This design was run with modified .lib files in place of the original ASAP7 PDK's. Gate delays, capacitances and power were changed (see the excerpt below), so these are not the results of the original ASAP7. The PDK's .lef, .gds and wire RC files are unchanged.

`src/rtl/p3p_pkg.sv`:
```
// p3p_pkg: shared types and UART constants for the vector host link
package p3p_pkg;
    typedef logic signed [15:0] num;
    typedef enum logic [2:0] {IDLE, ANNOUNCE, TX_BYTE, RX_WAIT, DONE} host_state_t;
    localparam int UART_DATA_BITS = 8;
    localparam logic UART_IDLE = 1'b1;
endpackage

```
`src/rtl/uart_byte_rx.sv`:
```
// uart_byte_rx: 8N1 byte receiver sampling mid-bit, rejecting start glitches
module uart_byte_rx
    import p3p_pkg::*;
#(
    parameter int clks_per_bit = 434
) (
    input  logic       clk,
    input  logic       reset,
    input  logic       enable,
    input  logic       rx,
    output logic       byte_valid,
    output logic [7:0] byte_out,
    output logic       frame_err
);
    localparam int CW = $clog2(clks_per_bit);
    localparam logic [CW-1:0] FULL = CW'(clks_per_bit - 1);
    localparam logic [CW-1:0] HALF = CW'(clks_per_bit / 2 - 1);
    typedef enum logic [1:0] {HUNT, START, DATA, STOP} rx_state_t;
    rx_state_t r_state, w_state;
    logic [1:0]    r_sync;
    logic [CW-1:0] r_cnt, w_cnt;
    logic [2:0]    r_bit, w_bit;
    logic [7:0]    r_sh, w_sh;
    logic          r_valid, w_valid, r_ferr, w_ferr;
    logic          w_rx;
    assign w_rx       = r_sync[1];
    assign byte_valid = r_valid;
    assign byte_out   = r_sh;
    assign frame_err  = r_ferr;
    always_comb begin
        w_state = r_state;
        w_cnt   = r_cnt + 1'b1;
        w_bit   = r_bit;
        w_sh    = r_sh;
        w_valid = 1'b0;
        w_ferr  = 1'b0;
        case (r_state)
            HUNT: begin
                w_cnt = '0;
                if (!w_rx) w_state = START;
            end
            START: if (r_cnt == HALF) begin
                w_cnt   = '0;
                w_bit   = '0;
                w_state = w_rx ? HUNT : DATA;
            end
            DATA: if (r_cnt == FULL) begin
                w_cnt = '0;
                w_sh  = {w_rx, r_sh[7:1]};
                w_bit = r_bit + 1'b1;
                if (r_bit == 3'(UART_DATA_BITS - 1)) w_state = STOP;
            end
            STOP: if (r_cnt == FULL) begin
                w_state = HUNT;
                w_valid = w_rx;
                w_ferr  = !w_rx;
            end
        endcase
        if (!enable) begin
            w_state = HUNT;
            w_valid = 1'b0;
            w_ferr  = 1'b0;
        end
    end
    always_ff @(posedge clk) begin
        if (reset) begin
            r_sync  <= {2{UART_IDLE}};
            r_state <= HUNT;
            r_cnt   <= '0;
            r_bit   <= '0;
            r_sh    <= '0;
            r_valid <= 1'b0;
            r_ferr  <= 1'b0;
        end else begin
            r_sync  <= {r_sync[0], rx};
            r_state <= w_state;
            r_cnt   <= w_cnt;
            r_bit   <= w_bit;
            r_sh    <= w_sh;
            r_valid <= w_valid;
            r_ferr  <= w_ferr;
        end
    end
endmodule

```
`src/rtl/vector_host.sv`:
```
// vector_host: sends one framed feature vector over UART and collects the returned scores
module vector_host
    import p3p_pkg::*;
#(
    parameter int n_components = 4,
    parameter int n_senones    = 3,
    parameter int clks_per_bit = 434,
    parameter int timeout_bits = 4096
) (
    input  logic                      clk,
    input  logic                      reset,
    input  logic                      start,
    input  logic [16*n_components-1:0] x_in,
    output logic                      idle,
    output logic                      new_vector_incoming,
    output logic                      uart_tx,
    input  logic                      uart_rx,
    output logic                      score_valid,
    output logic [7:0]                score_idx,
    output logic [15:0]               score_value,
    output logic                      vector_done,
    output logic                      timeout_err
);
    localparam int CW = $clog2(clks_per_bit);
    localparam int BW = $clog2(2 * n_components);
    localparam int SW = $clog2(n_senones);
    localparam int TW = $clog2(timeout_bits);
    localparam logic [CW-1:0] CPB_M1    = CW'(clks_per_bit - 1);
    localparam logic [BW-1:0] LAST_BYTE = BW'(2 * n_components - 1);
    localparam logic [SW-1:0] LAST_SC   = SW'(n_senones - 1);
    localparam logic [TW-1:0] TO_M1     = TW'(timeout_bits - 1);
    host_state_t r_state, w_state;
    logic [CW-1:0] r_clk_cnt, w_clk_cnt;
    logic [3:0]    r_bit_cnt, w_bit_cnt;
    logic [BW-1:0] r_byte_cnt, w_byte_cnt, w_nbc;
    logic [16*n_components-1:0] r_vec, w_vec;
    logic [8:0]    r_sh, w_sh;
    logic [7:0]    w_nbyte, r_lo, w_lo, r_sidx, w_sidx, w_byte;
    logic [TW-1:0] r_to_cnt, w_to_cnt;
    logic [SW-1:0] r_sc_cnt, w_sc_cnt;
    num            r_sval, w_sval;
    logic r_tx, w_tx, r_nvi, w_nvi, r_have_lo, w_have_lo, r_idle;
    logic r_sv, w_sv, r_vd, w_vd, r_terr, w_terr;
    logic w_tick, w_rx_en, w_byte_valid, w_frame_err;
    assign w_tick  = r_clk_cnt == CPB_M1;
    assign w_nbc   = r_byte_cnt + 1'b1;
    assign w_nbyte = r_vec[{w_nbc, 3'b000} +: 8];
    assign w_rx_en = r_state == RX_WAIT;
    assign idle                = r_idle;
    assign new_vector_incoming = r_nvi;
    assign uart_tx             = r_tx;
    assign score_valid         = r_sv;
    assign score_idx           = r_sidx;
    assign score_value         = r_sval;
    assign vector_done         = r_vd;
    assign timeout_err         = r_terr;
    uart_byte_rx #(.clks_per_bit(clks_per_bit)) u_rx (
        .clk       (clk),
        .reset     (reset),
        .enable    (w_rx_en),
        .rx        (uart_rx),
        .byte_valid(w_byte_valid),
        .byte_out  (w_byte),
        .frame_err (w_frame_err)
    );
    always_comb begin
        w_state    = r_state;
        w_clk_cnt  = w_tick ? '0 : r_clk_cnt + 1'b1;
        w_bit_cnt  = r_bit_cnt;
        w_byte_cnt = r_byte_cnt;
        w_vec      = r_vec;
        w_sh       = r_sh;
        w_tx       = r_tx;
        w_nvi      = r_nvi;
        w_to_cnt   = r_to_cnt;
        w_lo       = r_lo;
        w_have_lo  = r_have_lo;
        w_sc_cnt   = r_sc_cnt;
        w_sv       = 1'b0;
        w_sidx     = r_sidx;
        w_sval     = r_sval;
        w_vd       = 1'b0;
        w_terr     = r_terr;
        case (r_state)
            IDLE: begin
                w_clk_cnt = '0;
                if (start) begin
                    w_state   = ANNOUNCE;
                    w_vec     = x_in;
                    w_terr    = 1'b0;
                    w_nvi     = 1'b1;
                    w_to_cnt  = '0;
                    w_have_lo = 1'b0;
                    w_sc_cnt  = '0;
                end
            end
            ANNOUNCE: if (w_tick) begin
                w_state    = TX_BYTE;
                w_tx       = 1'b0;
                w_sh       = {1'b1, r_vec[7:0]};
                w_bit_cnt  = '0;
                w_byte_cnt = '0;
            end
            // r_sh carries the remaining data bits with the stop bit shifted in behind them
            TX_BYTE: if (w_tick) begin
                if (r_bit_cnt != 4'd9) begin
                    w_bit_cnt = r_bit_cnt + 1'b1;
                    w_tx      = r_sh[0];
                    w_sh      = {1'b1, r_sh[8:1]};
                end else if (r_byte_cnt != LAST_BYTE) begin
                    w_byte_cnt = w_nbc;
                    w_bit_cnt  = '0;
                    w_tx       = 1'b0;
                    w_sh       = {1'b1, w_nbyte};
                end else begin
                    w_state = RX_WAIT;
                    w_tx    = UART_IDLE;
                    w_nvi   = 1'b0;
                end
            end
            RX_WAIT: begin
                if (w_byte_valid && !w_frame_err) begin
                    w_clk_cnt = '0;
                    w_to_cnt  = '0;
                    if (!r_have_lo) begin
                        w_lo      = w_byte;
                        w_have_lo = 1'b1;
                    end else begin
                        w_have_lo = 1'b0;
                        w_sv      = 1'b1;
                        w_sval    = {w_byte, r_lo};
                        w_sidx    = 8'(r_sc_cnt);
                        w_sc_cnt  = r_sc_cnt + 1'b1;
                        if (r_sc_cnt == LAST_SC) begin
                            w_vd    = 1'b1;
                            w_state = DONE;
                        end
                    end
                end else if (w_tick) begin
                    w_to_cnt = r_to_cnt + 1'b1;
                    if (r_to_cnt == TO_M1) begin
                        w_terr    = 1'b1;
                        w_state   = DONE;
                        w_have_lo = 1'b0;
                    end
                end
            end
            DONE: w_state = IDLE;
            default: w_state = IDLE;
        endcase
    end
    always_ff @(posedge clk) begin
        if (reset) begin
            r_state    <= IDLE;
            r_clk_cnt  <= '0;
            r_bit_cnt  <= '0;
            r_byte_cnt <= '0;
            r_vec      <= '0;
            r_sh       <= '1;
            r_tx       <= UART_IDLE;
            r_nvi      <= 1'b0;
            r_to_cnt   <= '0;
            r_lo       <= '0;
            r_have_lo  <= 1'b0;
            r_sc_cnt   <= '0;
            r_idle     <= 1'b1;
            r_sv       <= 1'b0;
            r_sidx     <= '0;
            r_sval     <= '0;
            r_vd       <= 1'b0;
            r_terr     <= 1'b0;
        end else begin
            r_state    <= w_state;
            r_clk_cnt  <= w_clk_cnt;
            r_bit_cnt  <= w_bit_cnt;
            r_byte_cnt <= w_byte_cnt;
            r_vec      <= w_vec;
            r_sh       <= w_sh;
            r_tx       <= w_tx;
            r_nvi      <= w_nvi;
            r_to_cnt   <= w_to_cnt;
            r_lo       <= w_lo;
            r_have_lo  <= w_have_lo;
            r_sc_cnt   <= w_sc_cnt;
            r_idle     <= w_state == IDLE;
            r_sv       <= w_sv;
            r_sidx     <= w_sidx;
            r_sval     <= w_sval;
            r_vd       <= w_vd;
            r_terr     <= w_terr;
        end
    end
endmodule

```
`config.mk`:
```
export PLATFORM = asap7
export DESIGN_NAME = vector_host
export DESIGN_NICKNAME = d
export VERILOG_FILES = /design/src/rtl/p3p_pkg.sv /design/src/rtl/uart_byte_rx.sv /design/src/rtl/vector_host.sv
export SDC_FILE = /design/constraint.sdc
export NUM_CORES = 1
export LEC_CHECK = 0
export ABC_AREA = 0
export BUFFER_PORTS_ARGS = -buffer_cell BUFx2_ASAP7_75t_R
export CORE_UTILIZATION = 60
export CORNER = TC
export DETAILED_ROUTE_END_ITERATION = 16
export HOLD_SLACK_MARGIN = 10.0
export PLACE_DENSITY_LB_ADDON = 0.15
export SLEW_MARGIN = 10
export SYNTH_ARGS = -nofsm -noshare
export SYNTH_HDL_FRONTEND = slang
export SYNTH_SLANG_ARGS = --single-unit
export TC_NLDM_LIB_FILES = /design/modified/asap7sc7p5t_AO_RVT_TT_nldm_211120.lib /design/modified/asap7sc7p5t_INVBUF_RVT_TT_nldm_220122.lib /design/modified/asap7sc7p5t_OA_RVT_TT_nldm_211120.lib /design/modified/asap7sc7p5t_SIMPLE_RVT_TT_nldm_211120.lib /design/modified/asap7sc7p5t_SEQ_RVT_TT_nldm_220123.lib
```
`constraint.sdc`:
```
# times in ps, capacitances in fF
create_clock -name clk -period 630 [get_ports clk]
set_clock_uncertainty 10 [all_clocks]
set_input_delay 126 -clock clk [delete_from_list [all_inputs] [get_ports clk]]
set_output_delay 126 -clock clk [all_outputs]
set_load 1 [all_outputs]
```
`asap7_excerpts/config.mk`:
```
# Excerpt of asap7/config.mk
# A value set with ?= is a default, which the design's own settings replace.
export DONT_USE_CELLS          = *x1p*_ASAP7* *xp*_ASAP7*
export DONT_USE_CELLS          += SDF* ICG*
export IO_PLACER_H             ?= M4
export IO_PLACER_V             ?= M5
export PLACE_DENSITY ?= 0.60
export MIN_ROUTING_LAYER       ?= M2
export MIN_CLK_ROUTING_LAYER   ?= M4
export MAX_ROUTING_LAYER       ?= M7
```
`asap7_excerpts/tech.lef`:
```
# Excerpt of asap7/lef/asap7_tech_1x_201209.lef
LAYER M2
  TYPE ROUTING ;
  DIRECTION HORIZONTAL ;
  WIDTH 0.018 ;
  PITCH 0.045 0.036 ;
END M2
LAYER M3
  TYPE ROUTING ;
  DIRECTION VERTICAL ;
  PITCH 0.036 ;
  WIDTH 0.018 ;
END M3
LAYER M4
  TYPE ROUTING ;
  DIRECTION HORIZONTAL ;
  PITCH 0.048 ;
  WIDTH 0.024 ;
END M4
LAYER M5
  TYPE ROUTING ;
  DIRECTION VERTICAL ;
  PITCH 0.048 ;
  WIDTH 0.024 ;
END M5
LAYER M6
  TYPE ROUTING ;
  DIRECTION HORIZONTAL ;
  PITCH 0.064 ;
  WIDTH 0.032 ;
END M6
LAYER M7
  TYPE ROUTING ;
  DIRECTION VERTICAL ;
  PITCH 0.064 ;
  WIDTH 0.032 ;
  TYPE ROUTING ;
  DIRECTION VERTICAL ;
END M7
# Excerpt of asap7/lef/asap7sc7p5t_28_R_1x_220121a.lef
SITE asap7sc7p5t
  CLASS CORE ;
  SIZE 0.054 BY 0.270 ;
END asap7sc7p5t
```
`asap7_excerpts/setRC.tcl`:
```
# Excerpt of asap7/setRC.tcl
# kohm/um and fF/um, for estimates until the routed wires are extracted.
set_layer_rc -layer M2 -resistance 4.62311E-02 -capacitance 1.84542E-01
set_layer_rc -layer M3 -resistance 3.63251E-02 -capacitance 1.53955E-01
set_layer_rc -layer M4 -resistance 2.03083E-02 -capacitance 1.89434E-01
set_layer_rc -layer M5 -resistance 1.93005E-02 -capacitance 1.71593E-01
set_layer_rc -layer M6 -resistance 1.18619E-02 -capacitance 1.76146E-01
set_layer_rc -layer M7 -resistance 1.25311E-02 -capacitance 1.47030E-01
set_wire_rc -signal -resistance 3.23151E-02 -capacitance 1.73323E-01
set_wire_rc -clock -resistance 5.13971E-02 -capacitance 1.44549E-01
```
`asap7_excerpts/modified/cells.lib`:
```
/* modified .lib (not the original values) */
/* An excerpt, not the whole library; the values are the modified ones that the flow read. Cells:
   for some kinds of gate, the type with the most instances after synthesis of run 1. Some cells of
   the worst setup path after layout of run 1 are included. Some of that path's arcs have their
   delay table, with only the index points near the path's slews and loads. Of an arc's conditions,
   only those that set its delay on the path are kept. The other tables are samples, cut to their
   first index points. All files have the units and conditions of the first. Everything else is left
   out. */
/* /design/modified/asap7sc7p5t_AO_RVT_TT_nldm_211120.lib (modified) */
library (asap7sc7p5t_AO_RVT_TT_nldm_211120) {
  delay_model : table_lookup;
  capacitive_load_unit (1,ff);
  leakage_power_unit : "1pW";
  time_unit : "1ps";
  voltage_unit : "1V";
  nom_voltage : 0.7;
  lu_table_template (delay_template_7x7_x1) {
    variable_1 : input_net_transition;
    variable_2 : total_output_net_capacitance;
  }
  cell (AO21x1_ASAP7_75t_R) {
    area : 0.08748;
    leakage_power () {
      value : 109.2;
    }
    pin (Y) {
      direction : output;
      function : "(A1 * A2) + (B)";
      timing () {
        related_pin : "A1";
        timing_sense : positive_unate;
        timing_type : combinational;
        cell_rise (delay_template_7x7_x1) {
          index_1 ("5, 10");
          index_2 ("0.72, 1.44");
          values ( \
            "12.1165, 14.4947", \
            "12.9216, 15.2986" \
          );
        }
      }
    }
    pin (A1) {
      direction : input;
      capacitance : 0.528224;
    }
    pin (A2) {
      direction : input;
      capacitance : 0.541519;
    }
    pin (B) {
      direction : input;
      capacitance : 0.5422;
    }
  }
}
/* /design/modified/asap7sc7p5t_INVBUF_RVT_TT_nldm_220122.lib (modified) */
library (asap7sc7p5t_INVBUF_RVT_TT_nldm_211120) {
  lu_table_template (delay_template_7x7_x1) {
    variable_1 : input_net_transition;
    variable_2 : total_output_net_capacitance;
  }
  cell (BUFx24_ASAP7_75t_R) {
    area : 0.4374;
    pin (Y) {
      direction : output;
      function : "A";
      timing () {
        related_pin : "A";
        timing_sense : positive_unate;
        timing_type : combinational;
        cell_rise (delay_template_7x7_x1) {
          index_1 ("160, 320");
          index_2 ("92.16, 184.32");
          values ( \
            "77.2634, 96.9175", \
            "95.3906, 115.034" \
          );
        }
      }
    }
    pin (A) {
      direction : input;
      capacitance : 2.60879;
    }
  }
  cell (BUFx2_ASAP7_75t_R) {
    area : 0.0729;
    leakage_power () {
      value : 151.433;
    }
    pin (Y) {
      direction : output;
      function : "A";
    }
    pin (A) {
      direction : input;
      capacitance : 0.59305;
    }
  }
  cell (INVx1_ASAP7_75t_R) {
    area : 0.04374;
    leakage_power () {
      value : 40.927;
    }
    pin (Y) {
      direction : output;
      function : "!A";
      timing () {
        related_pin : "A";
        timing_sense : negative_unate;
        timing_type : combinational;
        cell_rise (delay_template_7x7_x1) {
          index_1 ("5, 10");
          index_2 ("0.72, 1.44, 2.88");
          values ( \
            "5.11129, 7.28253, 11.5259", \
            "6.43753, 8.59577, 12.8115" \
          );
        }
      }
    }
    pin (A) {
      direction : input;
      capacitance : 0.68812;
    }
  }
}
/* /design/modified/asap7sc7p5t_OA_RVT_TT_nldm_211120.lib (modified) */
library (asap7sc7p5t_OA_RVT_TT_nldm_211120) {
  lu_table_template (delay_template_7x7_x1) {
    variable_1 : input_net_transition;
    variable_2 : total_output_net_capacitance;
  }
  power_lut_template (power_template_7x7_x1) {
    variable_1 : input_transition_time;
    variable_2 : total_output_net_capacitance;
  }
  cell (OA211x2_ASAP7_75t_R) {
    area : 0.11664;
    leakage_power () {
      value : 253.514;
    }
    pin (Y) {
      direction : output;
      function : "(A1 * B * C) + (A2 * B * C)";
      timing () {
        related_pin : "B";
        timing_sense : positive_unate;
        timing_type : combinational;
        when : "(A1 * !A2 * C)";
        cell_rise (delay_template_7x7_x1) {
          index_1 ("5, 10");
          index_2 ("1.44, 2.88, 5.76");
          values ( \
            "23.656, 27.3047, 33.3931", \
            "24.7804, 28.4254, 34.5171" \
          );
        }
      }
      internal_power () {
        related_pin : "C";
        when : "(!A1 * A2 * B)";
        rise_power (power_template_7x7_x1) {
          index_1 ("5, 10, 20");
          index_2 ("1.44, 2.88, 5.76");
          values ( \
            "0.184276, 0.190328, 0.198062", \
            "0.182345, 0.188535, 0.1968", \
            "0.180971, 0.186685, 0.194453" \
          );
        }
      }
    }
    pin (A1) {
      direction : input;
      capacitance : 0.556425;
    }
    pin (A2) {
      direction : input;
      capacitance : 0.589275;
    }
    pin (B) {
      direction : input;
      capacitance : 0.448946;
    }
    pin (C) {
      direction : input;
      capacitance : 0.461078;
    }
  }
}
/* /design/modified/asap7sc7p5t_SIMPLE_RVT_TT_nldm_211120.lib (modified) */
library (asap7sc7p5t_SIMPLE_RVT_TT_nldm_211120) {
  lu_table_template (delay_template_7x7_x1) {
    variable_1 : input_net_transition;
    variable_2 : total_output_net_capacitance;
  }
  power_lut_template (power_template_7x7_x1) {
    variable_1 : input_transition_time;
    variable_2 : total_output_net_capacitance;
  }
  cell (AND3x1_ASAP7_75t_R) {
    area : 0.08748;
    leakage_power () {
      value : 169.277;
    }
    pin (Y) {
      direction : output;
      function : "(A * B * C)";
      timing () {
        related_pin : "A";
        timing_sense : positive_unate;
        timing_type : combinational;
        cell_fall (delay_template_7x7_x1) {
          index_1 ("20, 40, 80");
          index_2 ("2.88, 5.76, 11.52");
          values ( \
            "19.6247, 26.5895, 40.4346", \
            "23.2016, 30.2237, 44.0641", \
            "28.0407, 35.1342, 48.9783" \
          );
        }
      }
    }
    pin (A) {
      direction : input;
      capacitance : 0.57796;
    }
    pin (B) {
      direction : input;
      capacitance : 0.541955;
    }
    pin (C) {
      direction : input;
      capacitance : 0.541244;
    }
  }
  cell (NAND2x1_ASAP7_75t_R) {
    area : 0.08748;
    leakage_power () {
      value : 81.1996;
    }
    pin (Y) {
      direction : output;
      function : "(!A) + (!B)";
      timing () {
        related_pin : "B";
        timing_sense : negative_unate;
        timing_type : combinational;
        cell_rise (delay_template_7x7_x1) {
          index_1 ("10, 20");
          index_2 ("23.04, 46.08");
          values ( \
            "71.1392, 136.537", \
            "73.7777, 139.141" \
          );
        }
      }
      internal_power () {
        related_pin : "B";
        rise_power (power_template_7x7_x1) {
          index_1 ("5, 10, 20");
          index_2 ("0.72, 1.44");
          values ( \
            "0.153177, 0.15927", \
            "0.147151, 0.151925", \
            "0.14119, 0.144822" \
          );
        }
      }
    }
    pin (A) {
      direction : input;
      capacitance : 1.21793;
    }
    pin (B) {
      direction : input;
      capacitance : 1.21811;
    }
  }
  cell (NOR2x1_ASAP7_75t_R) {
    area : 0.08748;
    leakage_power () {
      value : 77.9597;
    }
    pin (Y) {
      direction : output;
      function : "(!A * !B)";
      timing () {
        related_pin : "A";
        timing_sense : negative_unate;
        timing_type : combinational;
        cell_rise (delay_template_7x7_x1) {
          index_1 ("5, 10");
          index_2 ("0.72, 1.44");
          values ( \
            "5.41275, 7.04902", \
            "6.28966, 7.93885" \
          );
        }
      }
    }
    pin (A) {
      direction : input;
      capacitance : 1.28174;
    }
    pin (B) {
      direction : input;
      capacitance : 1.30199;
    }
  }
  cell (OR2x2_ASAP7_75t_R) {
    area : 0.08748;
    pin (Y) {
      direction : output;
      function : "(A) + (B)";
      timing () {
        related_pin : "B";
        timing_sense : positive_unate;
        timing_type : combinational;
        cell_rise (delay_template_7x7_x1) {
          index_1 ("80, 160");
          index_2 ("1.44, 2.88");
          values ( \
            "26.0186, 28.5882", \
            "33.4203, 36.1829" \
          );
        }
      }
    }
    pin (A) {
      direction : input;
      capacitance : 0.481381;
    }
    pin (B) {
      direction : input;
      capacitance : 0.494726;
    }
  }
  cell (OR3x1_ASAP7_75t_R) {
    area : 0.08748;
    leakage_power () {
      value : 164.973;
    }
    pin (Y) {
      direction : output;
      function : "(A) + (B) + (C)";
    }
    pin (A) {
      direction : input;
      capacitance : 0.561934;
    }
    pin (B) {
      direction : input;
      capacitance : 0.525409;
    }
    pin (C) {
      direction : input;
      capacitance : 0.525681;
    }
  }
  cell (TIELOx1_ASAP7_75t_R) {
    area : 0.04374;
    leakage_power () {
      value : 1.52314;
    }
    pin (L) {
      direction : output;
      function : "0";
    }
  }
  cell (XOR2x2_ASAP7_75t_R) {
    area : 0.16038;
    leakage_power () {
      value : 354.157;
    }
    pin (Y) {
      direction : output;
      function : "(A * !B) + (!A * B)";
      timing () {
        related_pin : "A";
        timing_sense : positive_unate;
        timing_type : combinational;
        when : "!B";
        cell_rise (delay_template_7x7_x1) {
          index_1 ("5, 10, 20");
          index_2 ("1.44, 2.88, 5.76");
          values ( \
            "20.6056, 24.1002, 30.0894", \
            "21.6847, 25.1769, 31.166", \
            "23.6855, 27.1614, 33.1297" \
          );
        }
      }
    }
    pin (A) {
      direction : input;
      capacitance : 0.865587;
    }
    pin (B) {
      direction : input;
      capacitance : 0.913709;
    }
  }
}
/* /design/modified/asap7sc7p5t_SEQ_RVT_TT_nldm_220123.lib (modified) */
library (asap7sc7p5t_SEQ_RVT_TT_nldm_220123) {
  lu_table_template (delay_template_7x7) {
    variable_1 : input_net_transition;
    variable_2 : total_output_net_capacitance;
  }
  power_lut_template (passive_power_template_7x1) {
    variable_1 : input_transition_time;
  }
  cell (DFFHQNx1_ASAP7_75t_R) {
    area : 0.2916;
    leakage_power () {
      value : 192.979;
    }
    pin (QN) {
      direction : output;
      function : "IQN";
      timing () {
        related_pin : "CLK";
        timing_sense : non_unate;
        timing_type : rising_edge;
        cell_fall (delay_template_7x7) {
          index_1 ("5, 10, 20");
          index_2 ("5.76, 11.52");
          values ( \
            "48.5324, 62.5619", \
            "49.7147, 63.7407", \
            "51.9412, 65.9721" \
          );
        }
      }
    }
    pin (CLK) {
      direction : input;
      capacitance : 0.450999;
      internal_power () {
        when : "(!D * !QN)";
        fall_power (passive_power_template_7x1) {
          index_1 ("5, 10, 20");
          values ( \
            "0.545145, 0.541885, 0.536281" \
          );
        }
      }
    }
    pin (D) {
      direction : input;
      capacitance : 0.530881;
    }
    ff (IQN,IQNN) {
      clocked_on : "CLK";
      next_state : "!D";
    }
  }
}
```
Results with the modified .lib:
# Cells and area after synthesis of run 1, for the excerpt's cell types
# synth_cells_by_type
cell_type	count	total_area_um2
DFFHQNx1	164	47.822
OA211x2	113	13.180
NAND2x1	101	8.835
INVx1	81	3.543
BUFx2	60	4.374
AO21x1	56	4.899
AND3x1	47	4.112
OR3x1	41	3.587
OR2x2	21	1.837
NOR2x1	16	1.400
XOR2x2	7	1.123
TIELOx1	1	0.044
other types (22)	130	15.236
total	838	109.992

# Slew, load and delay along the final worst setup path of run 1
# With extracted wires. A load is pins plus wire; the timer also models wire resistance, so a delay can differ from the table's value at that load.
# layout_launch
path_type	register to register
launch_clock_arrival_ps	86.7
# layout_path_arcs
cell_type	arc	edges	wire_delay_in_ps	input_slew_ps	load_fF	cell_delay_ps	t_out_ps
DFFHQNx1	CLK to QN	rise to fall	0.0	15.0	6.39	52.2	138.9
AND3x1	A to Y	fall to fall	0.4	40.1	3.33	24.2	163.5
NAND2x1	B to Y	fall to rise	0.2	19.8	28.18	81.0	244.8
BUFx24	A to Y	rise to rise	8.1	200.3	95.41	69.3	322.2
OR2x2	B to Y	rise to rise	35.6	126.0	0.79	29.1	386.9
OA211x2	B to Y	rise to rise	0.1	8.8	0.60	22.4	409.4
# layout_path_end
arrival_ps	409.4
required_ps	696.7
slack_ps	287.3

Results with the modified .lib:
==> metrics.yaml, run 1 <==
status: "completed"
drtIter0Drc: 237
crit_path_start: "r_state[2]"
place_congestion: 0.582
m4_length_um: 186
avgRoutedWirePerCell_um: 2.02
drv_cap: 0
post_cts.repair.setup_buffers: 0
final-max-slew-violation-count: 0
setup_viol: 0
critPathCaptureType: "flip-flop"
swShare_pct: 25.9
synth_async_sr_flop_share_pct: 0
grt_util_all_layers_pct: 10.2
dieArea_um2: 241
grt_max_degree: 104
clockBufferDepth: 2
yosys.area_share.simple_pct: 22.8
netlist.area_leader.share_pct: 43.5
drcViolationCount: 0
utilization_pct: 67.4
p_leak_uw: 0.129
row_count: 49
hold_viol_final: 0
cts.sinks: 164
drive_gt1_share_pct: 35.8
die_x_um: 15.5
nets: 959
dpl.cell_count: 970
worst_pin_slew_ps: 243
numCtsBuffers: 17
fmax_mhz: 2920
synth_area_leaders: "DFFHQNx1, OA211x2, NAND2x1"
hold_path.class: "flip-flop to flip-flop"
cts_hold_buf: 0
synth-xor-area-share_pct: 1.62
yosys_warnings: 1
p_per_area_mw_per_mm2: 4730
hold_depth: 1
top_layer_used: "M5"
worstSetupPathType: "flip-flop to flip-flop"
fin_crit_ps: 343
grt_pass1_vias: 6947
setup_tns_ps: 0
synth_compound_gate_area_share_pct: 24.5
start_kind: "flip-flop"
pwr-share-comb_pct: 8.6
synth_area_leader_cell: "DFFHQNx1"
start_util_pct: 61.6
cts-root-buf: "BUFx4"
multiInputGateArea_um2: 53.7
p_int_uw: 421
die_h_um: 15.5
port_buffers: 91
irDropWorstVdd_mv: 1.64
dr_wl_m3_um: 933
gr-total-overflow: 0
synth_comb_area_leader: "compound AO/OA/AOI/OAI gates"
path_clk_slew_ps: 15
slew_headroom_pct: 24.0
r2r-end: "r_vec[39]"
wl_m2_um: 826
synth_cell_types: 34
vias: 7525
clkPwrFrac_pct: 35.8
areaGrowthSynthToFinish_pct: 9.48
fin_cells: 1000
hold_start: "u_rx.r_sync[0]"
wl_um: 2020
coreArea_um2: 179
rrSetupSlack_ps: 287
antenna_left: 0
synth_area_um2: 110
ys_ff_latch: 164
via_per_inst: 7.53
synth_area_per_cell_um2: 0.131
synthAdderAreaFrac_pct: 0
arrival_ps: 409
synth.yosys.seq_area_share_pct: 43.5
place_hpwl_um: 1430
io_pins: 98
rsz0062_at_grt: "false"
power.share.sequential_pct: 55.6
grt_pass1_wl_um: 3290
hold-path-endpoint: "u_rx.r_sync[1]"
antenna_cells: 0
cts_tree: "done"
register_area_um2: 47.8
period_share_pct: 54.4
switchingPower_uw: 148
nFillCells: 919
r2r-start: "r_state[2]"
syn_inst: 838
htreeDepth: 4
clk_latency_ps: 89
crit_required_ps: 697
yosys_most_used_dff: "DFFHQNx1"
drt-pass1-iter-count: 4
r2r_cells: 5
post_cts_resize_count: 0
critical_path.max_fanout: 96
-- metal layers --
metal  track usage (%)  up-vias
M1                   -     3015
M2                25.1     4042
M3                18.6      400
M4                2.99       68
M5                3.29        0
M6                   0        0
M7                   0        -
-- metrics by stage --
step | hold WS, ps | power, µW | setup WS (ps) | instance area, µm²
2_1_floorplan | 21.2 | 365 | 342 | 110
3_5_place_dp | 21.6 | 374 | 211 | 115
3_3_place_gp | 21.7 | 373 | 218 | 115
4_1_cts | 17.9 | 570 | 297 | 120
5_1_grt | 18.3 | 583 | 279 | 120
6_report | 17.9 | 569 | 287 | 120
-- state kept, by name, indices dropped and copies added, names as in the netlist, 2 cells and up --
register / count
r_vec: 64
score_value: 16
r_to_cnt: 12
r_clk_cnt: 9
u_rx.r_cnt: 9
r_lo: 8
r_sh: 8
u_rx.byte_out: 8
r_bit_cnt: 4
r_byte_cnt: 3
r_state: 3
u_rx.r_bit: 3
r_sc_cnt: 2
score_idx: 2
u_rx.r_state: 2
u_rx.r_sync: 2
-- how the worst max path moves through the flow --
stage,cells past startpoint,slack (ps),to
4_1_cts,4,297,r_vec[41]
3_5_place_dp,4,211,r_vec[41]
6_report,5,287,r_vec[39]
5_1_grt,5,279,r_vec[39]
2_1_floorplan,5,342,r_byte_cnt[0]
3_3_place_gp,4,218,r_vec[52]
-- cell usage after synthesis, types with 3 or more instances --
| cell | number |
|---|---|
| XNOR2x2 | 3 |
| OR3x1 | 41 |
| OAI22x1 | 11 |
| INVx1 | 81 |
| BUFx2 | 60 |
| AND3x1 | 47 |
| OR2x2 | 21 |
| OR4x1 | 6 |
| AO221x1 | 5 |
| XOR2x2 | 7 |
| AOI21x1 | 9 |
| AO21x1 | 56 |
| OA22x2 | 7 |
| AO32x1 | 3 |
| OA211x2 | 113 |
| OA21x2 | 16 |
| AND2x2 | 29 |
| AND5x1 | 5 |
| NOR2x1 | 16 |
| NAND2x1 | 101 |
| DFFHQNx1 | 164 |
| AND4x1 | 3 |
| OR5x1 | 7 |
| OAI21x1 | 12 |
-- cells in the final DEF, fill, tap and decap left out, types with 6 or more instances in the layout --
master,Yosys,final
OAI22x1,11,11
AND3x1,47,47
AOI21x1,9,9
OA211x2,113,113
OA21x2,16,16
OR5x1,7,7
OA22x2,7,7
OR2x2,21,21
AO21x1,56,56
BUFx10,0,17
INVx1,81,80
OR3x1,41,41
BUFx2,60,93
OAI21x1,12,12
XOR2x2,7,7
TIELOx1,1,6
NOR2x1,16,16
DFFHQNx1,164,164
INVx3,0,7
NAND2x1,101,101
OR4x1,6,6
AND2x2,29,29
-- layout make-up --
class                   count  area share, %
clock inverters             7          0.424
clock buffers              23           3.74
well taps                  98           2.37
multi-input cells         528           44.6
inverters                  81           2.95
tie cells                   6          0.218
repair buffers             93           5.95
flip-flops and latches    164           39.7
-- power groups by stage --
| stage | Sequential, µW | Combinational [µW] | Clock, µW |
|---|---|---|---|
| 2_1_floorplan | 324 | 40.4 | 0 |
| 3_3_place_gp | 325 | 47.6 | 0 |
| 3_5_place_dp | 325 | 48.4 | 0 |
| 4_1_cts | 316 | 48.8 | 205 |
| 5_1_grt | 316 | 51.7 | 215 |
| 6_report | 316 | 49.0 | 204 |
-- critical path: stages, from the launching register on --
cell and delay (ps):
DFFHQNx1 52, AND3x1 24, NAND2x1 81, BUFx24 69, OR2x2 29, OA211x2 22
-- cells by family after synthesis --
| logic type | Yosys count |
|---|---|
| and+or+nand+nor | 279 |
| AOI/OAI and AO/OA | 238 |
| DFF | 164 |
| other | 1 |
| buffers and inverters | 145 |
| xor gates and xnor gates | 11 |
Note: power is estimated with default switching activity, not from simulation.
==> run 2: changes to the inputs <==
--- a/config.mk
+++ b/config.mk
@@ -7,7 +7,7 @@
 export LEC_CHECK = 0
 export ABC_AREA = 0
 export BUFFER_PORTS_ARGS = -buffer_cell BUFx2_ASAP7_75t_R
-export CORE_UTILIZATION = 60
+export CORE_UTILIZATION = 59
 export CORNER = TC
 export DETAILED_ROUTE_END_ITERATION = 16
 export HOLD_SLACK_MARGIN = 10.0
==> constraint.sdc (replaced) <==
# times in ps, capacitances in fF
create_clock -name clk -period 349 [get_ports clk]
set_clock_uncertainty 10 [all_clocks]
set_input_delay 69.8 -clock clk [delete_from_list [all_inputs] [get_ports clk]]
set_output_delay 69.8 -clock clk [all_outputs]
set_load 1 [all_outputs]
Results with the modified .lib:
==> run 2 against run 1 <==
Against the previous run: design area is 4.3% higher; first-iteration DRC count is 9.3% lower; count of clock-buffer cells in the layout is 3 higher; hold slack worse by 0.82 ps; critical path type unchanged.
==> metrics.yaml, run 2 (synthesis results as in run 1) <==
htreeDepth: 4
p_per_area_mw_per_mm2: 8320
drv_cap: 0
setup_tns_ps: 0
grt_max_degree: 62
period_share_pct: 74.1
totalPowerFinal_uw: 1040
worst_pin_slew_ps: 125
final-max-slew-violation-count: 0
grt_util_all_layers_pct: 10.5
gr-total-overflow: 0
arrival_ps: 325
critPathCaptureType: "flip-flop"
p_leak_uw: 0.135
coreArea_um2: 184
drive_gt1_share_pct: 40.3
avgRoutedWirePerCell_um: 1.94
via_per_inst: 7.35
cts.sinks: 164
largest_register: "r_vec"
r2r-start: "r_state[1]"
worstSetupPathType: "flip-flop to flip-flop"
slew_headroom_pct: 61.1
layout.cells.most_common: "DFFHQNx1"
drcViolationCount: 0
antenna_cells: 0
port_buffers: 91
dieArea_um2: 245
critical_path.max_fanout: 17
largest_register_ffs: 64
cts_tree: "done"
cts-root-buf: "BUFx4"
path_clk_slew_ps: 16
utilization_pct: 68.3
status: "completed"
post_cts.repair.setup_buffers: 0
row_count: 50
worst_hold_slack_ps: 17.0
hold_viol_final: 0
final_cell_mix: "DFFHQNx1, BUFx2, OA211x2"
hold_start: "x_in[10]"
crit_required_ps: 416
numCtsBuffers: 17
die_x_um: 15.7
nets: 1025
die_h_um: 15.7
start_util_pct: 59.9
drtIter0Drc: 215
drt-pass1-iter-count: 4
place_hpwl_um: 1470
post_cts_resize_count: 0
setup_viol: 0
setup_ws_ps: 90.5
hold_path.class: "input port to flip-flop"
antenna_left: 0
place_ws_ps: 91.9
crit_path_start: "r_state[1]"
clk_latency_ps: 89
start_kind: "flip-flop"
io_pins: 98
rsz0062_at_grt: "false"
grt_pass1_vias: 7466
place_congestion: 0.598
areaGrowthSynthToFinish_pct: 14.1
fmax_mhz: 3870
vias: 7866
grt_pass1_wl_um: 3410
wl_um: 2080
clockBufferDepth: 2
fin_crit_ps: 258
irDropWorstVdd_mv: 2.84
==> run 2: changes by cell type in the layout (fill, tap and decap cells not counted) <==
cell	change
BUFx3	+7
BUFx24	-1
BUFx10	+1
BUFx6f	+2
BUFx2	+59
INVx3	-1
BUFx8	+1
==> run 2: worst paths after layout <==
kind | end | slack (ps) | depth (start not counted)
worst max-delay path | r_sh[6] | 91 | 6
worst min-delay path | r_vec[10] | 17 | 3
worst max register to register | r_sh[6] | 91 | 6
worst min register to register | u_rx.r_sync[1] | 21 | 1
==> run 2: final cells by class <==
cell class / instances / area, µm²
repair buffers: 159 / 12.0
well taps: 100 / 2.92
inverters: 81 / 3.56
multi-input cells: 528 / 53.7
fillers: 917 / 58.2
tie cells: 6 / 0.262
flip-flops and latches: 164 / 47.8
clock inverters: 6 / 0.437
clock buffers: 26 / 4.83
==> run 2: where the power goes <==
group / total, µW / leakage [µW] / switching (µW) / internal [µW]
logic: 96.0 / 0.0958 / 48.6 / 47.3
clock network: 378 / 0.00819 / 205 / 173
registers: 571 / 0.0305 / 18.1 / 553
==> run 2: what timing repair did <==
item	4_1_cts	5_1_grt
hold buffers	57	0
hold endpoints to repair	56	0
setup endpoints to repair	0	0
==> run 2: metrics by stage <==
step / cell area [µm²] / instances
6_report: 126 / 1070
5_1_grt: 126 / 1070
4_1_cts: 126 / 1070
3_5_place_dp: 116 / 981
3_3_place_gp: 116 / 981
2_1_floorplan: 110 / 843
==> run 2: critical path: stages, from the launching register on <==
cell      delay [ps]
DFFHQNx1          47
INVx1             13
AND3x1            66
AND3x1            43
NOR2x1            18
OA211x2           37
OAI21x1           11
==> run 2: layer usage <==
metal	wire, µm	part of all wire, %	track usage, %
M7	0	0	0
M6	0	0	0
M5	61	2.9	2.81
M4	187	9.0	3.03
M3	999	48	20.4
M2	825	40	24.8
==> run 3: changes to the inputs <==
==> constraint.sdc (replaced) <==
# times in ps, capacitances in fF
create_clock -name clk -period 240 [get_ports clk]
set_clock_uncertainty 10 [all_clocks]
set_input_delay 48 -clock clk [delete_from_list [all_inputs] [get_ports clk]]
set_output_delay 48 -clock clk [all_outputs]
set_load 1 [all_outputs]
Results with the modified .lib:
==> run 3 against run 2 <==
Against the previous run: critical path depth unchanged; total power rose by 48%; utilization rose by 4.4 points; wire length increased by 7.0%; register-to-register slack worse by 85 ps; die area did not move; fmax rose by 10%; design area rose by 6.5%; largest power group unchanged; highest routed layer unchanged.
==> metrics.yaml, run 3 (synthesis results as in run 1) <==
status: "completed"
via_per_inst: 7.23
worstSetupPathType: "flip-flop to flip-flop"
cts-root-buf: "BUFx4"
gr-total-overflow: 0
grt_pass1_vias: 7919
largest_register: "r_vec"
areaGrowthSynthToFinish_pct: 21.6
hold_path.class: "input port to flip-flop"
wl_m2_um: 878
port_buffers: 91
grt_use_m3_pct: 22.1
nFillCells: 898
multiInputGateArea_um2: 53.7
final_cell_mix: "BUFx2, DFFHQNx1, OA211x2"
antenna_cells: 0
setup_viol: 0
crit_chain: "NOR2x1 > OA211x2 > OA21x2 > OR5x1 > XOR2x2 > AND2x2"
cp_slowest_cell: "DFFHQNx1"
htreeDepth: 4
crit_required_ps: 307
die_x_um: 15.7
fmax_mhz: 4270
worst_pin_slew_ps: 65.9
coreArea_um2: 184
cts_tree: "done"
pwr-share-comb_pct: 10.3
p_leak_uw: 0.147
antenna_left: 0
dieArea_um2: 245
die_h_um: 15.7
hold_viol_final: 0
start_kind: "flip-flop"
layout.cells.most_common: "BUFx2"
dr_wl_m3_um: 1080
drv_cap: 0
largest_register_ffs: 64
swShare_pct: 26.0
place_hpwl_um: 1520
arrival_ps: 301
path_clk_slew_ps: 16
clockBufferDepth: 2
drcViolationCount: 0
rsz0062_at_grt: "false"
place_congestion: 0.590
wl_um: 2220
p_per_area_mw_per_mm2: 11500
slew_headroom_pct: 79.4
setup_tns_ps: 0
grt_util_all_layers_pct: 11.0
start_util_pct: 59.9
use_m4_pct: 2.96
power.share.sequential_pct: 53.8
clk_latency_ps: 89
drtIter0Drc: 237
grt_max_degree: 36
max_stage_delay_ps: 49
grt_busiest_layer: "M2"
m4_length_um: 184
clkPwrFrac_pct: 35.9
use_m2_pct: 25.7
register_area_um2: 47.8
p_int_uw: 1140
design_area_um2: 134
switchingPower_uw: 401
row_count: 50
irDropWorstVdd_mv: 4.42
final-max-slew-violation-count: 0
nets: 1125
cts.sinks: 164
avgRoutedWirePerCell_um: 1.90
dpl_cell_area_um2: 119
drive_gt1_share_pct: 45.9
fin_crit_ps: 234
numCtsBuffers: 17
vias: 8447
period_share_pct: 97.5
drt-pass1-iter-count: 4
grt_pass1_wl_um: 3600
critPathCaptureType: "flip-flop"
critical_path.max_fanout: 6
io_pins: 98
==> run 3: path summary, 6_finish.rpt <==
kind / to / slack (ps) / from / cells past startpoint
setup reg to reg: r_to_cnt[3] / 6 / r_state[0] / 6
hold / removal: r_sc_cnt[1] / 13 / reset / 4
setup / recovery: r_to_cnt[3] / 6 / r_state[0] / 6
hold reg to reg: u_rx.r_sync[1] / 22 / u_rx.r_sync[0] / 1
==> run 3: routing by layer <==
metal / part of all wire [%] / up-vias
M1: - / 3348
M2: 40 / 4568
M3: 49 / 441
M4: 8.3 / 90
M5: 3.3 / 0
M6: 0 / 0
M7: 0 / -
==> run 3: stage by stage <==
stage / power (µW) / worst slack (ps) / hold slack [ps] / utilization (%) / cells
2_1_floorplan: 957 / 0.216 / 21.2 / - / 843
3_3_place_gp: 984 / 10.2 / 21.4 / 64.6 / 1005
3_5_place_dp: 986 / 6.46 / 22.3 / 64.6 / 1005
4_1_cts: 1550 / 3.98 / 11.1 / 72.7 / 1166
5_1_grt: 1580 / 1.73 / 10.2 / 72.8 / 1168
6_report: 1540 / 6.04 / 13.5 / 72.8 / 1168
==> run 3: layout make-up <==
| class | count | area share (%) |
|---|---|---|
| Multi-Input combinational cell | 528 | 40.2 |
| Sequential cell | 164 | 35.8 |
| Timing Repair Buffer | 259 | 15.0 |
| Clock buffer | 25 | 3.67 |
| Inverter | 81 | 2.66 |
| Tap cell | 100 | 2.18 |
| Clock inverter | 5 | 0.273 |
| Tie cell | 6 | 0.196 |
==> run 3: worst max-delay path, delay by kind of cell, from the launching register on <==
family,cells,cell delay (ps)
AND/OR/NAND/NOR,3,72
AO/OA/AOI/OAI,2,58
flip-flops,1,49
XOR/XNOR,1,34
==> run 3: power groups by stage <==
stage / registers (µW) / clock network [µW] / logic (µW)
after global routing: 830 / 580 / 168
after CTS: 830 / 558 / 158
after global placement: 854 / 0 / 129
after floorplan: 851 / 0 / 106
final: 830 / 553 / 160
after detailed placement: 854 / 0 / 131
==> run 3: repair_timing <==
action / in CTS / in global routing
setup endpoints to repair: 0 / 2
endpoints found under the hold margin: 85 / 0
setup buffers: 0 / 2
gates resized for setup: 0 / 1
hold buffers: 131 / 0
